`config.mk`:
```
export PLATFORM = ihp-sg13g2
export DESIGN_NAME = fetch_pc_queue_flat
export DESIGN_NICKNAME = d
export VERILOG_FILES = /design/src/rtl/fetch_pc_queue_if.sv /design/src/rtl/fetch_pc_queue.sv /design/src/flat_wrapper.sv
export SDC_FILE = /design/constraint.sdc
export NUM_CORES = 1
export LEC_CHECK = 0
export BUFFER_PORTS_ARGS = -buffer_cell sg13g2_buf_2
export CAP_MARGIN = 15
export CORE_AREA = 18 18 257 260
export CTS_CLUSTER_DIAMETER = 30
export DETAILED_ROUTE_END_ITERATION = 10
export DIE_AREA = 0 0 275 278
export PLACE_DENSITY_LB_ADDON = 0.2
export SLEW_MARGIN = 20
export SYNTH_ARGS = -nofsm -noshare
export SYNTH_HDL_FRONTEND = slang
export SYNTH_SLANG_ARGS = --single-unit
```
`constraint.sdc`:
```
create_clock -name clk -period 2.1 [get_ports clk]
set_input_delay 0.63 -clock clk [delete_from_list [all_inputs] [get_ports clk]]
set_output_delay 0.63 -clock clk [all_outputs]
set_load 0.01 [all_outputs]
```
`src/rtl/fetch_pc_queue_if.sv`:
```
// ---------------------------------------------------------------------------
// fetch_pc_queue_if : producer/consumer signal bundle for fetch_pc_queue
// Rev 1.0
// ---------------------------------------------------------------------------
`default_nettype none

interface fetch_pc_queue_if #(
  parameter int D_WIDTH = 32,
  parameter int PHT_AW  = 8,
  parameter int CW      = 3
);
  logic                 flush;
  logic                 in_valid;
  logic                 in_ready;
  logic [D_WIDTH-1:0]   in_pc;
  logic [1:0]           in_pc_src;
  logic [D_WIDTH-1:0]   in_target_btb;
  logic                 in_predict;
  logic [PHT_AW-1:0]    in_addr_pht;
  logic                 out_valid;
  logic                 out_ready;
  logic [D_WIDTH-1:0]   out_pc;
  logic [1:0]           out_pc_src;
  logic [D_WIDTH-1:0]   out_target_btb;
  logic                 out_predict;
  logic [PHT_AW-1:0]    out_addr_pht;
  logic [CW-1:0]        count;

  modport master (
    output flush, in_valid, in_pc, in_pc_src, in_target_btb, in_predict,
           in_addr_pht, out_ready,
    input  in_ready, out_valid, out_pc, out_pc_src, out_target_btb,
           out_predict, out_addr_pht, count
  );

  modport slave (
    input  flush, in_valid, in_pc, in_pc_src, in_target_btb, in_predict,
           in_addr_pht, out_ready,
    output in_ready, out_valid, out_pc, out_pc_src, out_target_btb,
           out_predict, out_addr_pht, count
  );
endinterface

`default_nettype wire

```
`src/rtl/fetch_pc_queue.sv`:
```
// ---------------------------------------------------------------------------
// fetch_pc_queue : first-word-fall-through queue of fetch PCs and prediction data
// Rev 1.0
// ---------------------------------------------------------------------------
`default_nettype none

module fetch_pc_queue #(
  parameter int D_WIDTH = 32,
  parameter int DEPTH   = 4,
  parameter int PHT_AW  = 8,
  parameter int CW      = $clog2(DEPTH) + 1
) (
  input  wire logic       clk,
  input  wire logic       rst,
  fetch_pc_queue_if.slave q
);

  localparam int PW = $clog2(DEPTH);
  localparam int EW = 2*D_WIDTH + PHT_AW + 3;

  logic [EW-1:0] r_mem [DEPTH];
  logic [PW-1:0] r_wr_ptr;
  logic [PW-1:0] r_rd_ptr;
  logic [CW-1:0] r_count;

  logic          w_full;
  logic          w_empty;
  logic          w_push;
  logic          w_pop;
  logic [EW-1:0] w_head;

  assign w_full  = (r_count == CW'(DEPTH));
  assign w_empty = (r_count == '0);
  assign w_push  = q.in_valid && !w_full;
  assign w_pop   = q.out_ready && !w_empty;

  // in_ready is held low during reset so nothing is offered before the queue is live
  assign q.in_ready  = !rst && !w_full;
  assign q.out_valid = !w_empty;
  assign q.count     = r_count;

  always_ff @(posedge clk or posedge rst) begin
    if (rst) begin
      r_wr_ptr <= '0;
      r_rd_ptr <= '0;
      r_count  <= '0;
    end else if (q.flush) begin
      r_wr_ptr <= '0;
      r_rd_ptr <= '0;
      r_count  <= '0;
    end else begin
      if (w_push) r_wr_ptr <= r_wr_ptr + PW'(1);
      if (w_pop)  r_rd_ptr <= r_rd_ptr + PW'(1);
      if (w_push && !w_pop)      r_count <= r_count + CW'(1);
      else if (w_pop && !w_push) r_count <= r_count - CW'(1);
    end
  end

  // Storage carries no reset; invalid slots are masked at the output
  always_ff @(posedge clk) begin
    if (w_push && !q.flush && !rst)
      r_mem[r_wr_ptr] <= {q.in_pc, q.in_pc_src, q.in_target_btb,
                          q.in_predict, q.in_addr_pht};
  end

  assign w_head = w_empty ? '0 : r_mem[r_rd_ptr];
  assign {q.out_pc, q.out_pc_src, q.out_target_btb,
          q.out_predict, q.out_addr_pht} = w_head;

endmodule

`default_nettype wire
```
`src/flat_wrapper.sv`:
```
// flat-port wrapper written by rule: the top's interface ports become plain ports
module fetch_pc_queue_flat 
#(
  parameter int D_WIDTH = 32,
  parameter int DEPTH   = 4,
  parameter int PHT_AW  = 8,
  parameter int CW      = $clog2(DEPTH) + 1
)
  (clk, rst, q_flush, q_in_valid, q_in_pc, q_in_pc_src, q_in_target_btb, q_in_predict, q_in_addr_pht, q_out_ready, q_in_ready, q_out_valid, q_out_pc, q_out_pc_src, q_out_target_btb, q_out_predict, q_out_addr_pht, q_count);
  fetch_pc_queue_if #(.D_WIDTH(D_WIDTH), .PHT_AW(PHT_AW), .CW(CW)) q_i ();
  input  wire logic clk;
  input  wire logic rst;
  input wire logic [$bits(q_i.flush)-1:0] q_flush;
  input wire logic [$bits(q_i.in_valid)-1:0] q_in_valid;
  input wire logic [$bits(q_i.in_pc)-1:0] q_in_pc;
  input wire logic [$bits(q_i.in_pc_src)-1:0] q_in_pc_src;
  input wire logic [$bits(q_i.in_target_btb)-1:0] q_in_target_btb;
  input wire logic [$bits(q_i.in_predict)-1:0] q_in_predict;
  input wire logic [$bits(q_i.in_addr_pht)-1:0] q_in_addr_pht;
  input wire logic [$bits(q_i.out_ready)-1:0] q_out_ready;
  output wire logic [$bits(q_i.in_ready)-1:0] q_in_ready;
  output wire logic [$bits(q_i.out_valid)-1:0] q_out_valid;
  output wire logic [$bits(q_i.out_pc)-1:0] q_out_pc;
  output wire logic [$bits(q_i.out_pc_src)-1:0] q_out_pc_src;
  output wire logic [$bits(q_i.out_target_btb)-1:0] q_out_target_btb;
  output wire logic [$bits(q_i.out_predict)-1:0] q_out_predict;
  output wire logic [$bits(q_i.out_addr_pht)-1:0] q_out_addr_pht;
  output wire logic [$bits(q_i.count)-1:0] q_count;
  assign q_i.flush = q_flush;
  assign q_i.in_valid = q_in_valid;
  assign q_i.in_pc = q_in_pc;
  assign q_i.in_pc_src = q_in_pc_src;
  assign q_i.in_target_btb = q_in_target_btb;
  assign q_i.in_predict = q_in_predict;
  assign q_i.in_addr_pht = q_in_addr_pht;
  assign q_i.out_ready = q_out_ready;
  assign q_in_ready = q_i.in_ready;
  assign q_out_valid = q_i.out_valid;
  assign q_out_pc = q_i.out_pc;
  assign q_out_pc_src = q_i.out_pc_src;
  assign q_out_target_btb = q_i.out_target_btb;
  assign q_out_predict = q_i.out_predict;
  assign q_out_addr_pht = q_i.out_addr_pht;
  assign q_count = q_i.count;
  fetch_pc_queue #(.D_WIDTH(D_WIDTH), .DEPTH(DEPTH), .PHT_AW(PHT_AW), .CW(CW)) u_core (.clk(clk), .rst(rst), .q(q_i));
endmodule
```
==> results of run 1 <==
## layer usage
metal,up-vias,GRT usage,wire length (um)
Metal2,3621,0.185,24400
Metal3,19,0.126,19900
Metal5,-,0,0
Metal4,0,0,87
Metal1,4516,-,-
## synth_stat cells
cell        n  area, um^2
dfrbpq_1  307       15000
mux2_1    302        5480
and2_1     77         699
mux4_1     75        2860
buf_2      21         191
buf_1      19         138
buf_4      13         189
buf_8      13         307
a21oi_1     6        54.4
nor2_1      5        36.3
nor2b_1     5        45.4
o21ai_1     5        45.4
xor2_1      3        43.5
inv_1       2        10.9
nand2_1     2        14.5
a221oi_1    1        14.5
and3_1      1        12.7
and4_1      1        14.5
nand2b_1    1        9.07
nand2b_2    1        14.5
nand3_1     1        9.07
nand3b_1    1        12.7
nor2_2      1        10.9
nor3_1      1        9.07
nor4_1      1        10.9
nor4_2      1        21.8
or3_1       1        12.7
or4_1       1        14.5
tiehi       1        7.26
## flip-flops by register name (all words and copies together), names as in the netlist
register         count
u_core.q.count       3
u_core.r_mem       300
u_core.r_rd_ptr      2
u_core.r_wr_ptr      2
## cell families (layout without fill, tap and decap cells)
group	count (synthesis)	in the layout	share of synthesized area
other	1	300	0.000287
multiplexers	377	377	0.329
flip-flops	307	307	0.594
AND/OR/NAND/NOR	101	101	0.0374
AO/OA/AOI/OAI	12	12	0.00451
buffers and inverters	68	445	0.0330
XOR/XNOR	3	3	0.00172
## worst paths after layout
| kind | from | endpoint | slack, ps | depth (start not counted) |
|---|---|---|---|---|
| min reg2reg | u_core.r_wr_ptr[0] | u_core.r_wr_ptr[0] | 310 | 2 |
| max | u_core.r_rd_ptr[0] | q_out_pc[22] | 100 | 5 |
| min in group asynchronous | rst | u_core.r_wr_ptr[1] | 740 | 3 |
| max reg2reg | u_core.q.count[0] | u_core.r_mem[1][34] | 630 | 6 |
| min | u_core.r_wr_ptr[0] | u_core.r_wr_ptr[0] | 310 | 2 |
| max in group asynchronous | rst | u_core.r_rd_ptr[1] | 1330 | 3 |
## cell usage in the layout, fill, tap and decap left out
cell	netlist	final
or4_1	1	1
buf_2	21	183
dfrbpq_2	0	2
nand2_1	2	2
o21ai_1	5	5
nor2b_1	5	5
nand3_1	1	1
and2_1	77	77
nand3b_1	1	1
and4_1	1	1
nor2_1	5	5
buf_8	13	36
buf_16	0	112
dfrbpq_1	307	305
nor4_2	1	1
mux4_1	75	75
a221oi_1	1	1
inv_4	0	4
tiehi	1	300
nand2b_2	1	1
nor2_2	1	1
a21oi_1	6	6
or3_1	1	1
and3_1	1	1
nor4_1	1	1
nand2b_1	1	1
buf_4	13	14
mux2_1	302	302
inv_2	0	22
nor3_1	1	1
inv_1	2	28
buf_1	19	46
xor2_1	3	3
## report_power, final
| group | total, mW | switching (mW) | internal (mW) |
|---|---|---|---|
| Sequential | 9.84 | 0.385 | 9.46 |
| Combinational | 1.74 | 0.594 | 1.14 |
| Clock | 11.3 | 2.83 | 8.47 |
| Total | 22.9 | 3.81 | 19.1 |
## timing repair
| action | in CTS | in global routing |
|---|---|---|
| hold endpoints to repair | 0 | 0 |
| setup endpoints to repair | 54 | 64 |
| resized for setup | 6 | 11 |
| hold buffers | 0 | 0 |
| setup buffers | 0 | 0 |
## worst min-delay path, cell delays in order (launching register included)
cell	delay, ps
dfrbpq_1	180
nand2_1	40
a21oi_1	50
## cell type report
type / count / area, um^2 / share of cell area
Clock buffer: 131 / 5530 / 0.157
Clock inverter: 52 / 345 / 0.00981
Inverter: 2 / 10.9 / 0.000310
Multi-Input combinational cell: 493 / 9440 / 0.269
Sequential cell: 307 / 15000 / 0.428
Tie cell: 300 / 2180 / 0.0620
Timing Repair Buffer: 260 / 2600 / 0.0739
==> run metrics, run 1 <==
I/O Buffers=159; Crit path max-delay family=buffers and inverters; status=finished, violations left; Total Routed Length=44400 um; worst path cell trace=buf_4 -> buf_4 -> mux4_1 -> and2_1 -> buf_2; minimum clock period=2000 ps; # DRC=0; Initial Util=0.446; ANT nets after route=0; worst setup margin=~100 ps; Worst Path Arrival=1370 ps; Detailed Place HPWL=32200 um; 1st-pass router iterations=4; Setup WS pre-CTS=225 ps; total grt overflow=0; period utilization=0.952; CTS tree=built; pin count of the biggest net entering global routing=17; CTS max path bufs=3; final hold slack=309 ps; Leak=around 1700 nW; RSZ-0062 raised after global routing=no; row count=63; DR vias/cell=5.28; Die Width=~280 um; IO Pins=160; dpl cells=1362; number of diodes=0; ratio of cells with drive above 1 in the final layout=0.243; Max Freq=500 MHz; Syn Inst Count=869; Worst slew margin=0.877; final hold vios=0; CP bufs+invs=3; crit path capture type=output port; cell mode on critical path=buf_4; Overall Power=22.9 mW; initial antenna violation count=0; Yosys warning count=1; TritonCTS Sinks=307; register area share after synthesis=0.594; flops & latches, synth=307; worst-path fanout max=7; crit path launch type=flip-flop; vias in the first global route=9440; Clock Skew=about 6.7 ps; synth unique cells=29; setup_tns=0 ps; clk slew on worst S/H paths=around 20 ps; Max Cap Violations=0; Largest stage delay, worst path=240 ps; Well-Tap Cells=0; Die Area=76500 um^2; Worst Tran Pin Value=308 ps; Worst Path Required=1470 ps; max-fanout violation count=1; Layout area overhead=38.8%; first-pass GRT wire length=67900 um; Pwr Density=approximately 650 nW/um^2; failing checks=max-fanout violations; H-tree depth=4; Avg Cell Area, Syn=29.1 um^2; final setup fails=0; Final Core Density=0.619; min-delay worst type=reg2reg; Peak VDD IR=approximately 0.0062 V; Setup CP Type=reg2out; nets=1553; mapped cell area=around 25000 um^2; Die Ht=approximately 280 um; non-filler instance count after layout=1545; Clk Latency, worst-skew pair=410 ps; # fillers=approximately 2600; gp weighted congestion=0.501; max-slew violations=0; number of CTS-inserted buffers=109; GRT Total Usage=0.0762; DR vias=8156; Cell Area, Placed=slightly below 30000 um^2; wire length per cell=28.7 um; Critical-path top delay cell=mux4_1; CTS root buf=buf_8; core area=~57000 um^2; cell area after layout=about 35000 um^2; drt initial violations=227
Power figures use the tool's default switching activity.
==> run 2: changes to the inputs <==
Settings changed: CTS_BUF_LIST set to sg13g2_buf_4.
Clock period 2.1 ns to 1.9 ns, I/O delays scaled along.
==> run metrics, run 2 (synthesis results as in run 1) <==
CP bufs+invs=3 (unchanged); DR vias/cell=5.26 (-0.27%); Clk network pwr share=0.255 (-0.239); Overall Power=17.2 mW (-25%); worst path cell trace=buf_8 -> buf_8 -> mux4_1 -> and2_1 -> buf_2; period utilization=1.00; Die Ht=278 um (unchanged); reg-to-reg startpoint=u_core.q.count[2]; final setup fails=1 (+1); number of diodes=0 (unchanged); final hold vios=0 (unchanged); drt initial violations=275 (+21%); cell mode on critical path=buf_8; Worst Tran Pin Value=275 ps (-33.5 ps); core area=56800 um^2 (unchanged); min-delay worst type=reg2reg; CTS max path bufs=3 (unchanged); HP Start=u_core.r_wr_ptr[0]; Hold EP=u_core.r_wr_ptr[0]; max-fanout violation count=1 (unchanged); ANT nets after route=0 (unchanged); row count=63 (unchanged); Critical R2R Capture=u_core.r_mem[1][0]; Worst Path Required=1330 ps (-140 ps); Pwr Density=539 nW/um^2 (-17%); Clock Skew=15.9 ps (+9.16 ps); Well-Tap Cells=0 (unchanged); failing checks=max-fanout violations, negative setup slack; DR vias=8255 (+1.2%); commonest cells after routing, fill and taps aside=mux2_1, dfrbpq_1, tiehi; Die Area=76500 um^2 (unchanged); clk slew on worst S/H paths=40 ps (+20 ps); Peak VDD IR=0.00946 V (+52%); Crit path max-delay family=buffers and inverters; Setup WS pre-CTS=121 ps (-103 ps); final hold slack=315 ps (+6.44 ps); Setup CP Type=reg2out; 1st-pass router iterations=4 (unchanged); pin count of the biggest net entering global routing=17 (unchanged); Reg power frac=0.629 (+0.199); setup_tns=-2.03 ps (-2.03 ps); CTS tree=built; Critical-path top delay cell=mux4_1; wire length per cell=28.1 um (-2.0%); max FFs per register=300 (unchanged); worst r2r path cells=7 (+1); ratio of cells with drive above 1 in the final layout=0.263 (+0.0200); DR WL Metal4=460 um (+430%); switching part of the total=0.180 (+0.0138); DRT Metal2 WL=24200 um (-0.95%); flop2flop setup slack=470 ps (-160 ps); Initial Util=0.446 (unchanged); RSZ-0062 raised after global routing=yes; Metal3 WL=19500 um (-2.0%); TritonCTS Sinks=307 (unchanged); cell count along the critical path=5 (unchanged); CTS root buf=buf_4; number of CTS-inserted buffers=111 (+1.8%); Clk Latency, worst-skew pair=440 ps (+30 ps); Post-CTS Hold Fix Bufs=0 (unchanged); I/O Buffers=159 (unchanged); Hold Path Cell Cnt=2 (unchanged); combinational share of power=0.115 (+0.039); Leak=1770 nW (+4.9%); Net Sw Power=3.11 mW (-18%); Total Routed Length=44100 um (-0.56%); first-pass GRT wire length=67700 um (-0.37%); Layout area overhead=26.3%; worst setup margin=-2.03 ps (-102 ps); # DRC=0 (unchanged); gp weighted congestion=0.502 (+0.20%); initial antenna violation count=0 (unchanged); total grt overflow=0 (unchanged); minimum clock period=1900 ps; status=finished, violations left; Worst Path Arrival=1330 ps (-40 ps); Most flops, register=u_core.r_mem; nets=1574 (+1.4%); crit path capture type=output port; IO Pins=160 (unchanged); Largest stage delay, worst path=280 ps (+40 ps); crit path launch type=flip-flop; Worst slew margin=0.890 (+0.0133); max-slew violations=0 (unchanged); Detailed Place HPWL=32400 um (+0.72%); internal power=14.1 mW (-26%); H-tree depth=4 (unchanged); Max Freq=526 MHz; Max Cap Violations=0 (unchanged); Die Width=275 um (unchanged); vias in the first global route=9364 (-0.81%); GRT Total Usage=0.0758 (-0.000397); worst-path fanout max=7 (unchanged)
[run 2: cell count changes in the layout (fill, tap and decap cells not counted), moves of 5 or more]
| cell | change |
|---|---|
| buf_1 | -8 |
| buf_16 | -108 |
| buf_2 | +16 |
| inv_4 | +14 |
| buf_4 | +106 |
| buf_8 | -5 |
| inv_2 | +10 |
[run 2: metal layers]
metal	track usage	part of all wire	vias to the layer above
Metal1	-	-	4560
Metal2	0.189	0.55	3647
Metal3	0.121	0.44	48
Metal4	0.000962	0.010	0
Metal5	0	0	-
[run 2: worst max-delay path by stage]
stage | from | to
detailed placement | q_in_valid | u_core.r_mem[0][11]
floorplan | u_core.r_rd_ptr[0] | q_out_pc[10]
global placement | q_in_valid | u_core.r_mem[0][10]
CTS | u_core.r_rd_ptr[0] | q_out_pc[15]
global route | u_core.r_rd_ptr[0] | q_out_addr_pht[3]
finish | u_core.r_rd_ptr[0] | q_out_addr_pht[3]
[run 2: final cells by class]
cell class | instances | area (um^2)
flip-flops and latches | 307 | 15000
fillers | 2913 | 24800
multi-input cells | 493 | 9440
repair buffers | 279 | 3100
clock inverters | 74 | 559
tie cells | 300 | 2180
inverters | 2 | 10.9
clock buffers | 113 | 1640
[run 2: metrics by stage]
stage                     cells  cell area (um^2)   util
after CTS                  1560             31700  0.558
after floorplan            1168             27500      -
after detailed placement   1372             29300  0.515
after global routing       1568             32000  0.563
after global placement     1372             29300  0.515
final                      1568             32000  0.563
[run 2: worst min-delay path, cell delays in order, from the launching register on]
cell and delay [ps]:
dfrbpq_1 190, nand2_1 40, a21oi_1 50
[run 2: repair_timing]
item / CTS / global route
setup buffers: 1 / 8
pin swaps: 0 / 1
resized for setup: 49 / 24
endpoints found under the setup margin: 75 / 75
[run 2: power by group through the flow]
| stage | Combinational [mW] | Clock (mW) | Sequential, mW |
|---|---|---|---|
| 2_1_floorplan | 1.45 | 0 | 10.8 |
| 3_3_place_gp | 1.90 | 0 | 10.9 |
| 3_5_place_dp | 1.92 | 0 | 10.9 |
| 4_1_cts | 1.98 | 4.44 | 10.9 |
| 5_1_grt | 2.17 | 4.79 | 10.9 |
| 6_report | 1.99 | 4.40 | 10.8 |
==> run 3: changes to the inputs <==
Settings changed: CTS_BUF_LIST sg13g2_buf_4 to not set.
==> run metrics, run 3 (synthesis results as in run 1) <==
failing checks=max-fanout violations; Largest stage delay, worst path=260 ps (-20 ps); CTS max path bufs=3 (unchanged); Setup CP Type=reg2out; Reg power frac=0.430 (-0.199); crit path launch type=flip-flop; TritonCTS Sinks=307 (unchanged); Worst slew margin=0.895 (+0.00484); Well-Tap Cells=0 (unchanged); setup_tns=0 ps (+2.03 ps); ANT nets after route=0 (unchanged); ratio of cells with drive above 1 in the final layout=0.263 (-0.000336); row count=63 (unchanged); 1st-pass router iterations=4 (unchanged); min-delay worst type=reg2reg; GRT Total Usage=0.0769 (+0.00107); grt Metal2 use=0.192 (+0.00317); number of CTS-inserted buffers=111 (unchanged); H-tree depth=4 (unchanged); initial antenna violation count=0 (unchanged); combinational share of power=0.079 (-0.036); Worst Path Required=1330 ps (about the same); internal power=21.1 mW (+49%); Total Routed Length=44700 um (+1.4%); cell mode on critical path=buf_2; Most flops, register=u_core.r_mem; Critical-path top delay cell=mux4_1; worst setup margin=29.2 ps (+31.2 ps); Max Cap Violations=0 (unchanged); I/O Buffers=159 (unchanged); final hold vios=0 (unchanged); max-fanout violation count=1 (unchanged); CTS root buf=buf_8; register area=15000 um^2 (unchanged); total grt overflow=0 (unchanged); multi-input logic area=9440 um^2 (unchanged); commonest cells after routing, fill and taps aside=mux2_1, dfrbpq_1, tiehi; worst path cell trace=buf_8 -> buf_2 -> mux4_1 -> and2_1 -> buf_2; Pwr Density=710 nW/um^2 (+32%); Leak=1670 nW (-5.4%); Die Ht=278 um (unchanged); CP bufs+invs=3 (unchanged); worst-path fanout max=7 (unchanged); wire length per cell=28.5 um (+1.3%); clk slew on worst S/H paths=20 ps (-20 ps); Clock Skew=23.9 ps (+8.05 ps); GRT Max-Usage Layer=Metal2; crit path capture type=output port; Overall Power=25.3 mW (+47%); Worst Tran Pin Value=263 ps (-12.1 ps); max FFs per register=300 (unchanged); Net Sw Power=4.24 mW (+37%); final setup fails=0 (-1); max-slew violations=0 (unchanged); DR vias=8260 (+0.061%); vias in the first global route=9448 (+0.90%); DR vias/cell=5.26 (about the same); CTS tree=built; Max Freq=535 MHz (+1.7%); minimum clock period=1870 ps (-31.2 ps); Clk network pwr share=0.492 (+0.237); Worst Path Arrival=1300 ps (-30 ps); pin count of the biggest net entering global routing=17 (unchanged); RSZ-0062 raised after global routing=yes; # fillers=2567 (-12%); Die Area=76500 um^2 (unchanged); drt initial violations=219 (-20%); Initial Util=0.446 (unchanged); Metal3 Use GR=0.123 (+0.00207); Clk Latency, worst-skew pair=410 ps (-30 ps); core area=56800 um^2 (unchanged); Die Width=275 um (unchanged); Detailed Place HPWL=32400 um (unchanged); status=finished, violations left; number of diodes=0 (unchanged); nets=1576 (+0.13%); # DRC=0 (unchanged); Peak VDD IR=0.0107 V (+13%); Setup WS pre-CTS=121 ps (unchanged); Crit path max-delay family=buffers and inverters; Layout area overhead=40.9%; IO Pins=160 (unchanged); Metal4 usage=0 (-0.000962); first-pass GRT wire length=68400 um (+1.1%); switching part of the total=0.167 (-0.0129); period utilization=0.985 (-0.0164); gp weighted congestion=0.502 (unchanged)
==> run 3: cell count changes in the layout (fill, tap and decap cells not counted) <==
| cell | before | now |
|---|---|---|
| buf_1 | 38 | 40 |
| inv_4 | 18 | 3 |
| buf_4 | 120 | 6 |
| buf_16 | 4 | 118 |
| buf_2 | 199 | 200 |
| buf_8 | 31 | 45 |
==> run 3: tightest hold or removal path: cells and delay by family, from the launching register on <==
kind	cells	cell delay, ps
AO/OA/AOI/OAI	1	50
flip-flops	1	180
AND/OR/NAND/NOR	1	40
==> run 3: what timing repair did <==
action,CTS,global route
endpoints found under the setup margin,72,75
resized for setup,40,33
pin swaps,0,1
hold buffers,0,0
setup buffers,1,10
==> run 3: worst paths after layout <==
check,depth (start not counted),slack (ps),startpoint,endpoint
worst max-delay path,5,30,u_core.r_rd_ptr[0],q_out_target_btb[11]
worst min-delay path,2,310,u_core.r_wr_ptr[0],u_core.r_wr_ptr[0]
worst max register to register,7,440,u_core.q.count[0],u_core.r_mem[1][36]
worst min register to register,2,310,u_core.r_wr_ptr[0],u_core.r_wr_ptr[0]
max in group asynchronous,3,1220,rst,u_core.q.count[1]
min in group asynchronous,3,650,rst,u_core.r_rd_ptr[1]
==> run 3: metal layers <==
layer   vias to the layer above  wire (um)
Metal4                        5        192
Metal3                       50      19600
Metal2                     3645      24900
Metal5                        -         21
Metal1                     4560          -
==> run 3: area by class of cell <==
type                    count  share of cell area
flip-flops and latches    307               0.422
multi-input cells         493               0.265
clock buffers             128               0.154
repair buffers            281              0.0876
tie cells                 300              0.0610
clock inverters            59              0.0111
inverters                   2            0.000305
==> run 3: power by group through the flow <==
stage               Sequential (mW)  Combinational [mW]  Clock (mW)
finish                         10.9                1.99        12.4
global route                   11.0                2.18        12.9
floorplan                      10.8                1.45           0
CTS                            10.9                1.97        12.5
detailed placement             10.9                1.92           0
global placement               10.9                1.90           0
==> run 3: metrics by stage <==
stage	hold slack, ps	std cells	util	instance area [um^2]
floorplan	280	1168	-	27500
global placement	307	1372	0.515	29300
detailed placement	306	1372	0.515	29300
CTS	312	1560	0.622	35400
global route	268	1570	0.628	35700
finish	310	1570	0.628	35700
